<file path="src/rtl/fetch_pkg.sv">
// Shared constants, types and helpers for the instruction-fetch front end.
package fetch_pkg;

  // Every instruction is one 32-bit word.
  localparam int INSTR_BYTES = 4;

  // Default widths for code that passes fetch entries around.
  localparam int FETCH_ADDR_W = 32;
  localparam int FETCH_DATA_W = 32;

  typedef struct packed {
    logic [FETCH_ADDR_W-1:0] pc;
    logic [FETCH_DATA_W-1:0] instr;
  } fetch_entry_t;

  // Sequential PC step. It is computed wide; callers truncate to their
  // address width, so the PC wraps silently modulo 2^ADDR_W.
  function automatic logic [63:0] pc_incr(input logic [63:0] pc);
    return pc + 64'(INSTR_BYTES);
  endfunction

endpackage

</file>
<file path="src/rtl/fetch_unit_sync_fifo.sv">
// Circular-buffer FIFO with synchronous flush. Any DEPTH >= 2 works
// (pointers wrap explicitly, no power-of-two assumption).
module sync_fifo #(
  parameter int WIDTH = 64,
  parameter int DEPTH = 4
) (
  input  logic                       clk,
  input  logic                       rst,
  input  logic                       push,
  input  logic [WIDTH-1:0]           push_data,
  input  logic                       pop,
  input  logic                       flush,
  output logic [WIDTH-1:0]           pop_data,
  output logic                       full,
  output logic                       empty,
  output logic [$clog2(DEPTH+1)-1:0] count
);

  localparam int PTR_W = $clog2(DEPTH);
  localparam int CNT_W = $clog2(DEPTH+1);

  logic [WIDTH-1:0] mem_reg [DEPTH];
  logic [PTR_W-1:0] wr_ptr_reg;
  logic [PTR_W-1:0] rd_ptr_reg;
  logic [CNT_W-1:0] count_reg;
  logic             do_push;
  logic             do_pop;

  function automatic logic [PTR_W-1:0] ptr_step(input logic [PTR_W-1:0] p);
    return (p == PTR_W'(DEPTH-1)) ? '0 : p + PTR_W'(1);
  endfunction

  assign full     = (count_reg == CNT_W'(DEPTH));
  assign empty    = (count_reg == '0);
  assign count    = count_reg;
  assign pop_data = mem_reg[rd_ptr_reg];
  assign do_pop   = pop && !empty;
  assign do_push  = push && (!full || do_pop);

  // Storage entries; cleared on reset so the head reads zero afterwards.
  genvar gi;
  generate
    for (gi = 0; gi < DEPTH; gi++) begin : g_entry
      always_ff @(posedge clk) begin
        if (rst)
          mem_reg[gi] <= '0;
        else if (!flush && do_push && wr_ptr_reg == PTR_W'(gi))
          mem_reg[gi] <= push_data;
      end
    end
  endgenerate

  // Pointer and occupancy bookkeeping; flush beats push and pop.
  always_ff @(posedge clk) begin
    if (rst || flush) begin
      wr_ptr_reg <= '0;
      rd_ptr_reg <= '0;
      count_reg  <= '0;
    end else begin
      if (do_push) wr_ptr_reg <= ptr_step(wr_ptr_reg);
      if (do_pop)  rd_ptr_reg <= ptr_step(rd_ptr_reg);
      case ({do_push, do_pop})
        2'b10:   count_reg <= count_reg + CNT_W'(1);
        2'b01:   count_reg <= count_reg - CNT_W'(1);
        default: count_reg <= count_reg;
      endcase
    end
  end

endmodule

</file>
<file path="src/rtl/fetch_unit.sv">
// Instruction-fetch front end: self-sequencing PC, credit-based request
// issue into a synchronous memory, and a queue of {pc, instr} for decode.
module fetch_unit
  import fetch_pkg::*;
#(
  parameter int              ADDR_W   = 32,
  parameter int              DATA_W   = 32,
  parameter int              DEPTH    = 4,
  parameter logic [ADDR_W-1:0] RESET_PC = '0
) (
  input  logic              clk,
  input  logic              rst,
  output logic              imem_req,
  output logic [ADDR_W-1:0] imem_addr,
  input  logic [DATA_W-1:0] imem_rdata,
  input  logic              redirect_valid,
  input  logic [ADDR_W-1:0] redirect_pc,
  output logic              out_valid,
  input  logic              out_ready,
  output logic [ADDR_W-1:0] out_pc,
  output logic [DATA_W-1:0] out_instr,
  output logic [ADDR_W-1:0] pc_o
);

  localparam int CNT_W = $clog2(DEPTH+1);

  typedef struct packed {
    logic [ADDR_W-1:0] pc;
    logic [DATA_W-1:0] instr;
  } entry_t;

  logic [ADDR_W-1:0] pc_reg;
  logic [ADDR_W-1:0] inflight_pc_reg;
  logic              inflight_reg;
  logic [CNT_W-1:0]  fifo_count;
  logic              fifo_full;
  logic              fifo_empty;
  logic              credit_ok;
  entry_t            push_entry;
  entry_t            head_entry;

  // A slot is reserved for every outstanding response, so a response is
  // never dropped. The full check is redundant with the credit sum and
  // only guards against a corrupted count.
  assign credit_ok = ({1'b0, fifo_count} + (CNT_W+1)'(inflight_reg))
                     < (CNT_W+1)'(DEPTH);
  assign imem_req  = !rst && !redirect_valid && credit_ok && !fifo_full;
  assign imem_addr = pc_reg;
  assign pc_o      = pc_reg;

  assign push_entry = '{pc: inflight_pc_reg, instr: imem_rdata};
  assign out_valid  = !fifo_empty;
  assign out_pc     = head_entry.pc;
  assign out_instr  = head_entry.instr;

  // PC and in-flight tracking; reset beats redirect, redirect beats issue.
  always_ff @(posedge clk) begin
    if (rst) begin
      pc_reg          <= RESET_PC;
      inflight_reg    <= 1'b0;
      inflight_pc_reg <= '0;
    end else if (redirect_valid) begin
      pc_reg       <= redirect_pc & ~ADDR_W'(INSTR_BYTES-1);
      inflight_reg <= 1'b0;
    end else begin
      inflight_reg <= imem_req;
      if (imem_req) begin
        pc_reg          <= ADDR_W'(pc_incr(64'(pc_reg)));
        inflight_pc_reg <= pc_reg;
      end
    end
  end

  // Redirect flushes the queue and also suppresses the stale response push.
  sync_fifo #(
    .WIDTH(ADDR_W + DATA_W),
    .DEPTH(DEPTH)
  ) u_queue (
    .clk      (clk),
    .rst      (rst),
    .push     (inflight_reg),
    .push_data(push_entry),
    .pop      (out_valid && out_ready),
    .flush    (redirect_valid),
    .pop_data (head_entry),
    .full     (fifo_full),
    .empty    (fifo_empty),
    .count    (fifo_count)
  );

endmodule

</file>
<file path="config.mk">
export PLATFORM = asap7
export DESIGN_NAME = fetch_unit
export DESIGN_NICKNAME = d
export VERILOG_FILES = /design/src/rtl/fetch_pkg.sv /design/src/rtl/fetch_unit_sync_fifo.sv /design/src/rtl/fetch_unit.sv
export SDC_FILE = /design/constraint.sdc
export NUM_CORES = 1
export LEC_CHECK = 0
export BUFFER_PORTS_ARGS = -buffer_cell BUFx2_ASAP7_75t_R
export CAP_MARGIN = 40
export CORE_MARGIN = 1
export CORE_UTILIZATION = 50
export CORNER = TC
export CTS_BUF_LIST = BUFx16f_ASAP7_75t_R
export DETAILED_ROUTE_END_ITERATION = 8
export MAX_ROUTING_LAYER = M5
export PLACE_DENSITY_LB_ADDON = 0.3
export SLEW_MARGIN = 20
export SYNTH_ARGS = -nofsm -noshare
export SYNTH_HDL_FRONTEND = slang
export SYNTH_SLANG_ARGS = --single-unit
</file>
<file path="constraint.sdc">
# times in ps, capacitances in fF
create_clock -name clk -period 402 [get_ports clk]
set_input_delay 80.4 -clock clk [delete_from_list [all_inputs] [get_ports clk]]
set_output_delay 80.4 -clock clk [all_outputs]
set_load 3 [all_outputs]
</file>
==> flow_summary.yaml, run 1 <==
global_route:
  track_usage: 0.136
  grt_pass1_wl_mm: 7.45
  grt_overflow_total: 0
  grt_pass1_vias: 14400
  grt_start_max_net_pins: 124
clocking:
  cts.clk_slew.worst_paths_ps: 21
  cts_root_buf: "BUFx16f"
  cts_tree: "done"
  cts.hold.buffers_added: 0
  clockBufferDepth: 3
  htreeDepth: 1
  cts_buffers: 18
  cts_sinks: 318
  clock_latency_ps: 74
power_and_ir_drop:
  pwr_density_cell_nw_per_um2: 7660
  p_leak_nw: 242
  peakVddDrop_mv: 5.46
worst_setup_path:
  cpMaxStageDelayCell: "DFFHQNx3"
  crit_path_max_incr_delay_ps: 85
  cp_max_fo: 88
  r2r_cells: 6
  cp-end-kind: "primary output"
  critPathLaunchType: "flop"
  cp-endpoint: "out_pc[28]"
  r2r_start: "u_queue.count[2]"
  crit_arrival_ps: 350
  crit_type: "reg -> out"
  path_cells: "BUFx16f > OA211x2 > AO21x1 > BUFx2"
  rrSetupSlack_ps: 59
  required_ps: 322
  regToRegEndpoint: "imem_addr[21]"
final_layout:
  drive_gt1_frac: 0.234
  area_growth_pct: 7.09
  largest_register_ff_count: 248
  fin_area_um2: 242
  utilization: 0.541
  final_nets: 1913
  diodes: 0
drt:
  drc: 0
  finalWirelength_mm: 4.81
  wl_per_cell_um: 2.39
  vias: 15800
  vias_per_cell: 7.86
  first_pass_iters: 4
  antenna_left: 0
  drtIter0Drc: 491
timing:
  layout_min_cycle_time_ps: 430
  setup_ws_ps: -28.0
  min_period_over_period: 1.07
  slew_headroom: 0.262
  slew_viol_final: 0
  rsz0062_at_grt: "true"
  clock_skew_ps: 8.62
  max_freq_mhz: 2330
  hold_violations: 0
  final-setup-viol-count: 24
  setup_tns_ps: -314
  worst-slew-pin-transition_ps: 236
floorplan:
  die_area_um2: 541
  start_util: 0.506
  die_h_um: 23.3
  rows: 78
  core_um2: 447
  ios: 198
  die_x_um: 23.3
logic_synthesis:
  synthTopCellsByArea: "DFFHQNx1 (41%), OAI21x1 (11%), OR3x1 (9.1%)"
  ys.flop_type: "DFFHQNx1"
  seq_area_frac_synth: 0.410
  netlist_instances: 1818
  syn_avg_cell_area_um2: 0.124
  yosys.cell_types.count: 35
  yosys_warnings: 1
  synthArstFlopShare: 0
  synth-seq-cells: 318
  syn_area_um2: 226
  synth_top_area_share: 0.410
  synth_area_leader_cell: "DFFHQNx1"
status:
  violations: "negative setup slack"
  outcome: "finished with violations"
placed_design:
  placed_area_um2: 232
  port_buffers: 189
  gp_congestion: 0.578
  dp.final_hpwl_mm: 2.87
flow_run:
  drv_cap: 0
hold_path:
  hold_class: "in -> reg"
==> cells in the mapped netlist, types with 10 or more instances <==
cell type    n
NOR2x1      85
OR3x1      234
AOI21x1     11
OAI21x1    219
AO32x1      18
NAND2x1     94
DFFHQNx1   318
INVx1      202
BUFx2      217
OR4x1       12
AO21x1     180
AND3x1      10
OA211x2     92
AND2x2      14
OA21x2      47
==> how the worst min path moves through the flow <==
stage | to | depth (start not counted) | from | slack, ps
after floorplan | u_queue.mem_reg[0][0] | 2 | u_queue.mem_reg[0][0] | 61
after global routing | imem_addr[3] | 3 | redirect_pc[3] | 23
after CTS | imem_addr[19] | 3 | redirect_pc[19] | 22
final | imem_addr[3] | 3 | redirect_pc[3] | 26
after detailed placement | u_queue.mem_reg[0][16] | 2 | u_queue.mem_reg[0][16] | 62
after global placement | u_queue.mem_reg[0][14] | 2 | u_queue.mem_reg[0][14] | 62
==> power breakdown <==
group	internal, mW	switching (mW)	leakage, nW
Clock	0.361	0.352	11.7
Sequential	0.960	0.0256	70.3
Combinational	0.0619	0.0921	160
==> per-stage QoR <==
stage	worst slack, ps	hold slack (ps)	total power [mW]	cells
2_1_floorplan	83.1	61.3	1.14	1823
3_3_place_gp	47.7	62.5	1.17	1975
3_5_place_dp	43.9	62.5	1.17	1975
4_1_cts	-2.31	22.0	1.86	2007
5_1_grt	-13.5	23.0	1.89	2013
6_report	-28.0	26.1	1.85	2013
==> per-layer routing <==
metal,routed length [µm],vias up,track usage,share of wire
M2,1970,8720,0.266,0.41
M5,90,0,0.0130,0.019
M7,0,-,-,0
M6,0,0,-,0
M1,-,6133,-,-
M3,2310,893,0.209,0.48
M4,445,85,0.0199,0.093
==> worst max-delay path, delay by kind of cell, from the launching register on <==
family / cells / cell delay [ps]
buffers and inverters: 2 / 60
AO/OA/AOI/OAI: 2 / 86
flip-flops: 1 / 85
==> logic make-up (layout without fill, tap and decap cells) <==
| family | Yosys count | in the layout | share of synthesized area |
|---|---|---|---|
| buffers and inverters | 426 | 460 | 0.113 |
| DFF | 318 | 318 | 0.410 |
| other | 1 | 6 | 0.000194 |
| and+or+nand+nor | 475 | 475 | 0.188 |
| xor gates and xnor gates | 11 | 11 | 0.00806 |
| AOI/OAI and AO/OA | 587 | 587 | 0.280 |
==> layout by cell type, fill, tap and decap left out, drive strengths merged, types with 14 or more instances in the layout <==
| cell | instances |
|---|---|
| OAI21 | 219 |
| AND2 | 14 |
| OA21 | 47 |
| BUF | 245 |
| NOR2 | 85 |
| DFFHQN | 318 |
| AO32 | 18 |
| AO21 | 181 |
| INV | 212 |
| OA211 | 92 |
| NAND2 | 94 |
| OR3 | 234 |
==> cell type report <==
cell class / count / area, µm²
clock buffers: 20 / 6.42
fillers: 2251 / 205
flip-flops and latches: 318 / 92.8
repair buffers: 225 / 19.5
inverters: 203 / 8.94
well taps: 156 / 4.55
multi-input cells: 1073 / 108
clock inverters: 12 / 1.79
tie cells: 6 / 0.262
==> what timing repair did <==
action | 4_1_cts | 5_1_grt
setup buffers | 0 | 3
setup endpoints to repair | 44 | 60
pin swaps | 0 | 23
hold endpoints to repair | 0 | 0
gates cloned | 0 | 2
resized for setup | 5 | 6
Note: power is estimated with default switching activity, not from simulation.
==> inputs of run 2 (changes only) <==
Settings changed: CORE_UTILIZATION 50 to 45.
==> flow_summary.yaml, run 2 (synthesis gave the netlist of run 1 again) <==
timing:
  hold_violations: 0
  slew_headroom: 0.282
  max_freq_mhz: 2530
  slew_viol_final: 0
  final-setup-viol-count: 0
  min_period_over_period: 0.985
  layout_min_cycle_time_ps: 396
  setup_ws_ps: 6.11
  worst-slew-pin-transition_ps: 230
  clock_skew_ps: 7.64
  setup_tns_ps: 0
drt:
  drc: 0
  vias_per_cell: 7.86
  wl_per_cell_um: 2.51
  antenna_left: 0
  finalWirelength_mm: 5.11
  vias: 16000
  drtIter0Drc: 457
  first_pass_iters: 4
clocking:
  cts_tree: "done"
  cts_sinks: 318
  htreeDepth: 1
  cts.clk_slew.worst_paths_ps: 19
  clock_latency_ps: 72
  cts_root_buf: "BUFx16f"
  cts_buffers: 18
  cts.hold.buffers_added: 0
  clockBufferDepth: 3
floorplan:
  die_h_um: 24.4
  core_um2: 495
  die_x_um: 24.4
  rows: 82
  ios: 198
  die_area_um2: 596
  start_util: 0.457
final_layout:
  mostFrequentLayoutCell: "DFFHQNx1"
  final_nets: 1929
  layout_common_cells: "DFFHQNx1 (314), OR3x1 (234), OAI21x1 (219)"
  drive_gt1_frac: 0.240
  n_fill_cell: 2476
  diodes: 0
  largest_register_ff_count: 248
  area_growth_pct: 8.29
placed_design:
  port_buffers: 189
  gp_congestion: 0.602
  preCtsSetupSlack_ps: 43.1
  dp.final_hpwl_mm: 3.03
worst_setup_path:
  regToRegEndpoint: "imem_addr[21]"
  critPathLaunchType: "flop"
  required_ps: 322
  r2r_cells: 6
  cp-end-kind: "primary output"
  crit_arrival_ps: 315
  r2r_start: "u_queue.count[2]"
  rrSetupSlack_ps: 57
  crit_type: "reg -> out"
  cp_max_fo: 22
flow_run:
  drv_cap: 0
hold_path:
  min_path_cells: 3
  hold_class: "in -> reg"
  holdCritStartpoint: "redirect_pc[3]"
  min_to: "imem_addr[3]"
global_route:
  grt_pass1_vias: 14300
  grt_start_max_net_pins: 149
  grt_pass1_wl_mm: 7.49
  track_usage: 0.126
  grt_overflow_total: 0
power_and_ir_drop:
  peakVddDrop_mv: 3.22
  p_leak_nw: 251
  total_power_mw: 1.86
  pwr_density_cell_nw_per_um2: 7600
status:
  outcome: "completed"
## run 2: cell count changes in the layout (fill, tap and decap cells not counted), sizes merged
cell / before / now
INV: 212 / 213
CKINVDC: 3 / 0
BUF: 245 / 263
## run 2: metrics by stage
| stage | std cells | instance area (µm²) | util | hold WS, ps |
|---|---|---|---|---|
| 5_1_grt | 2037 | 245 | 0.494 | 25.1 |
| 3_3_place_gp | 1991 | 233 | 0.471 | 62.5 |
| 3_5_place_dp | 1991 | 233 | 0.471 | 62.5 |
| 2_1_floorplan | 1823 | 226 | - | 61.3 |
| 4_1_cts | 2023 | 241 | 0.487 | 24.0 |
| 6_report | 2037 | 245 | 0.494 | 27.5 |
## run 2: routing by layer
layer	part of all wire	vias up	GRT usage	wire length, µm
M7	0	-	-	0
M3	0.48	939	0.193	2440
M5	0.019	0	0.0135	96
M4	0.10	95	0.0199	510
M6	0	0	-	0
M1	-	6167	-	-
M2	0.40	8820	0.244	2060
## run 2: how the worst max path moves through the flow
stage | to | slack (ps) | cells past startpoint
detailed placement | u_queue.mem_reg[2][8] | 43 | 6
finish | out_pc[12] | 6 | 7
floorplan | imem_req | 83 | 7
CTS | out_pc[18] | -4 | 4
global route | out_instr[28] | -0.7 | 7
global placement | u_queue.mem_reg[2][9] | 47 | 6
## run 2: timing repair
action,CTS,global route
pin swaps,8,11
gates cloned,0,8
gates resized for setup,9,23
setup buffers,0,5
setup endpoints to repair,36,56
## run 2: worst max-delay path, cell delays in order (launching register included)
cell	delay, ps
DFFHQNx3	67
BUFx12f	24
BUFx6f	21
BUFx16f	25
NAND2x1	10
OA211x2	35
AO21x1	24
BUFx2	26
## run 2: final cells by class
class,count,area (µm²),area share
clock buffer,22,7.06,0.0288
inverter,203,8.95,0.0366
multi-input combinational,1073,108,0.440
sequential,318,92.8,0.379
timing repair buffer,241,22.5,0.0919
clock inverter,10,0.642,0.00262
tap,164,4.78,0.0195
tie,6,0.262,0.00107
## run 2: power breakdown
part / internal, mW / switching (mW) / total, mW
logic: 0.0621 / 0.0935 / 0.156
clock network: 0.384 / 0.335 / 0.719
registers: 0.960 / 0.0254 / 0.986
==> inputs of run 3 (changes only) <==
Settings changed: PLACE_DENSITY set to 0.7, PLACE_DENSITY_LB_ADDON 0.3 to not set.
==> flow_summary.yaml, run 3 (synthesis gave the netlist of run 1 again) <==
timing:
  rsz0062_at_grt: "true"
  layout_min_cycle_time_ps: 396
  clock_skew_ps: 9.05
  max_freq_mhz: 2520
  worst-slew-pin-transition_ps: 209
  holdWs_ps: 26.6
  slew_headroom: 0.346
  setup_ws_ps: 5.64
  setup_tns_ps: 0
  slew_viol_final: 0
  final-setup-viol-count: 0
  hold_violations: 0
  min_period_over_period: 0.986
clocking:
  cts_buffers: 18
  cts_root_buf: "BUFx16f"
  cts_sinks: 318
  cts_tree: "done"
  htreeDepth: 1
  clock_latency_ps: 74
  cts.clk_slew.worst_paths_ps: 21
  clockBufferDepth: 3
  cts.hold.buffers_added: 0
worst_setup_path:
  required_ps: 322
  crit_path_max_incr_delay_ps: 76
  crit_type: "reg -> out"
  crit_top_cell: "BUFx6f"
  cpMaxStageDelayCell: "DFFHQNx3"
  path_cells: "BUFx6f > BUFx6f > NAND2x1 > OA211x2 > AO21x1 > BUFx2"
  critPathLaunchType: "flop"
  cp_max_fo: 22
  cp-end-kind: "primary output"
  crit_arrival_ps: 316
power_and_ir_drop:
  pwr_density_cell_nw_per_um2: 7460
  total_power_mw: 1.81
  p_leak_nw: 244
  peakVddDrop_mv: 3.09
placed_design:
  dp.final_hpwl_mm: 2.97
  port_buffers: 189
  placed_area_um2: 234
  gp_congestion: 0.594
  preCtsSetupSlack_ps: 51.5
  dpl.cell_count: 1997
floorplan:
  core_um2: 495
  rows: 82
  ios: 198
  die_x_um: 24.4
  die_area_um2: 596
  die_h_um: 24.4
  start_util: 0.457
hold_path:
  hold_class: "in -> reg"
drt:
  finalWirelength_mm: 4.92
  first_pass_iters: 5
  antenna_left: 0
  drtIter0Drc: 463
  wl_per_cell_um: 2.42
  vias_per_cell: 7.79
  vias: 15800
  drc: 0
final_layout:
  fin_area_um2: 242
  utilization: 0.490
  area_growth_pct: 7.28
  final_cells: 2033
  drive_gt1_frac: 0.239
  largest_register_ff_count: 248
  final_nets: 1926
  mostFrequentLayoutCell: "DFFHQNx1"
  diodes: 0
  layout_common_cells: "DFFHQNx1 (314), OR3x1 (234), OAI21x1 (219)"
global_route:
  grt_pass1_vias: 14400
  grt_overflow_total: 0
  grt_start_max_net_pins: 139
  grt_pass1_wl_mm: 7.55
  track_usage: 0.127
status:
  outcome: "completed"
flow_run:
  drv_cap: 0
-- run 3: timing repair --
item / in CTS / in global routing
gates resized for setup: 2 / 10
pin swaps: 0 / 1
endpoints found under the setup margin: 60 / 29
setup buffers: 3 / 0
-- run 3: routing by layer --
layer,part of all wire,up-vias,track usage,routed length [µm]
M1,-,6159,-,-
M2,0.40,8684,0.247,1970
M3,0.47,914,0.195,2330
M4,0.10,83,0.0187,510
M5,0.021,0,0.0134,101
M6,0,0,-,0
M7,0,-,-,0
-- run 3: final timing paths --
check                                             from                     end  slack (ps)  cells past startpoint
worst min-delay path                    redirect_pc[3]            imem_addr[3]          27                      3
worst max-delay path                              flop            out_instr[7]           6                      6
worst max register to register            imem_addr[4]           imem_addr[28]          45                      5
worst min register to register  u_queue.mem_reg[0][37]  u_queue.mem_reg[0][37]          63                      2
-- run 3: worst max-delay path, delay by kind of cell (launching register included) --
kind | cells | cell delay (ps)
AOI/OAI and AO/OA | 2 | 62
buffers and inverters | 3 | 85
DFF | 1 | 76
and+or+nand+nor | 1 | 11
-- run 3: cell type report --
class,instances,area (µm²)
clock inverters,12,0.787
well taps,164,4.78
clock buffers,19,6.09
multi-input cells,1073,108
inverters,203,8.92
flip-flops and latches,318,92.8
repair buffers,238,21.0
tie cells,6,0.262
fillers,2434,253
-- run 3: where the power goes --
group	leakage, nW	switching [mW]	internal (mW)
logic	163	0.0938	0.0643
clock network	10.5	0.330	0.336
registers	70.3	0.0249	0.960
total	244	0.448	1.36
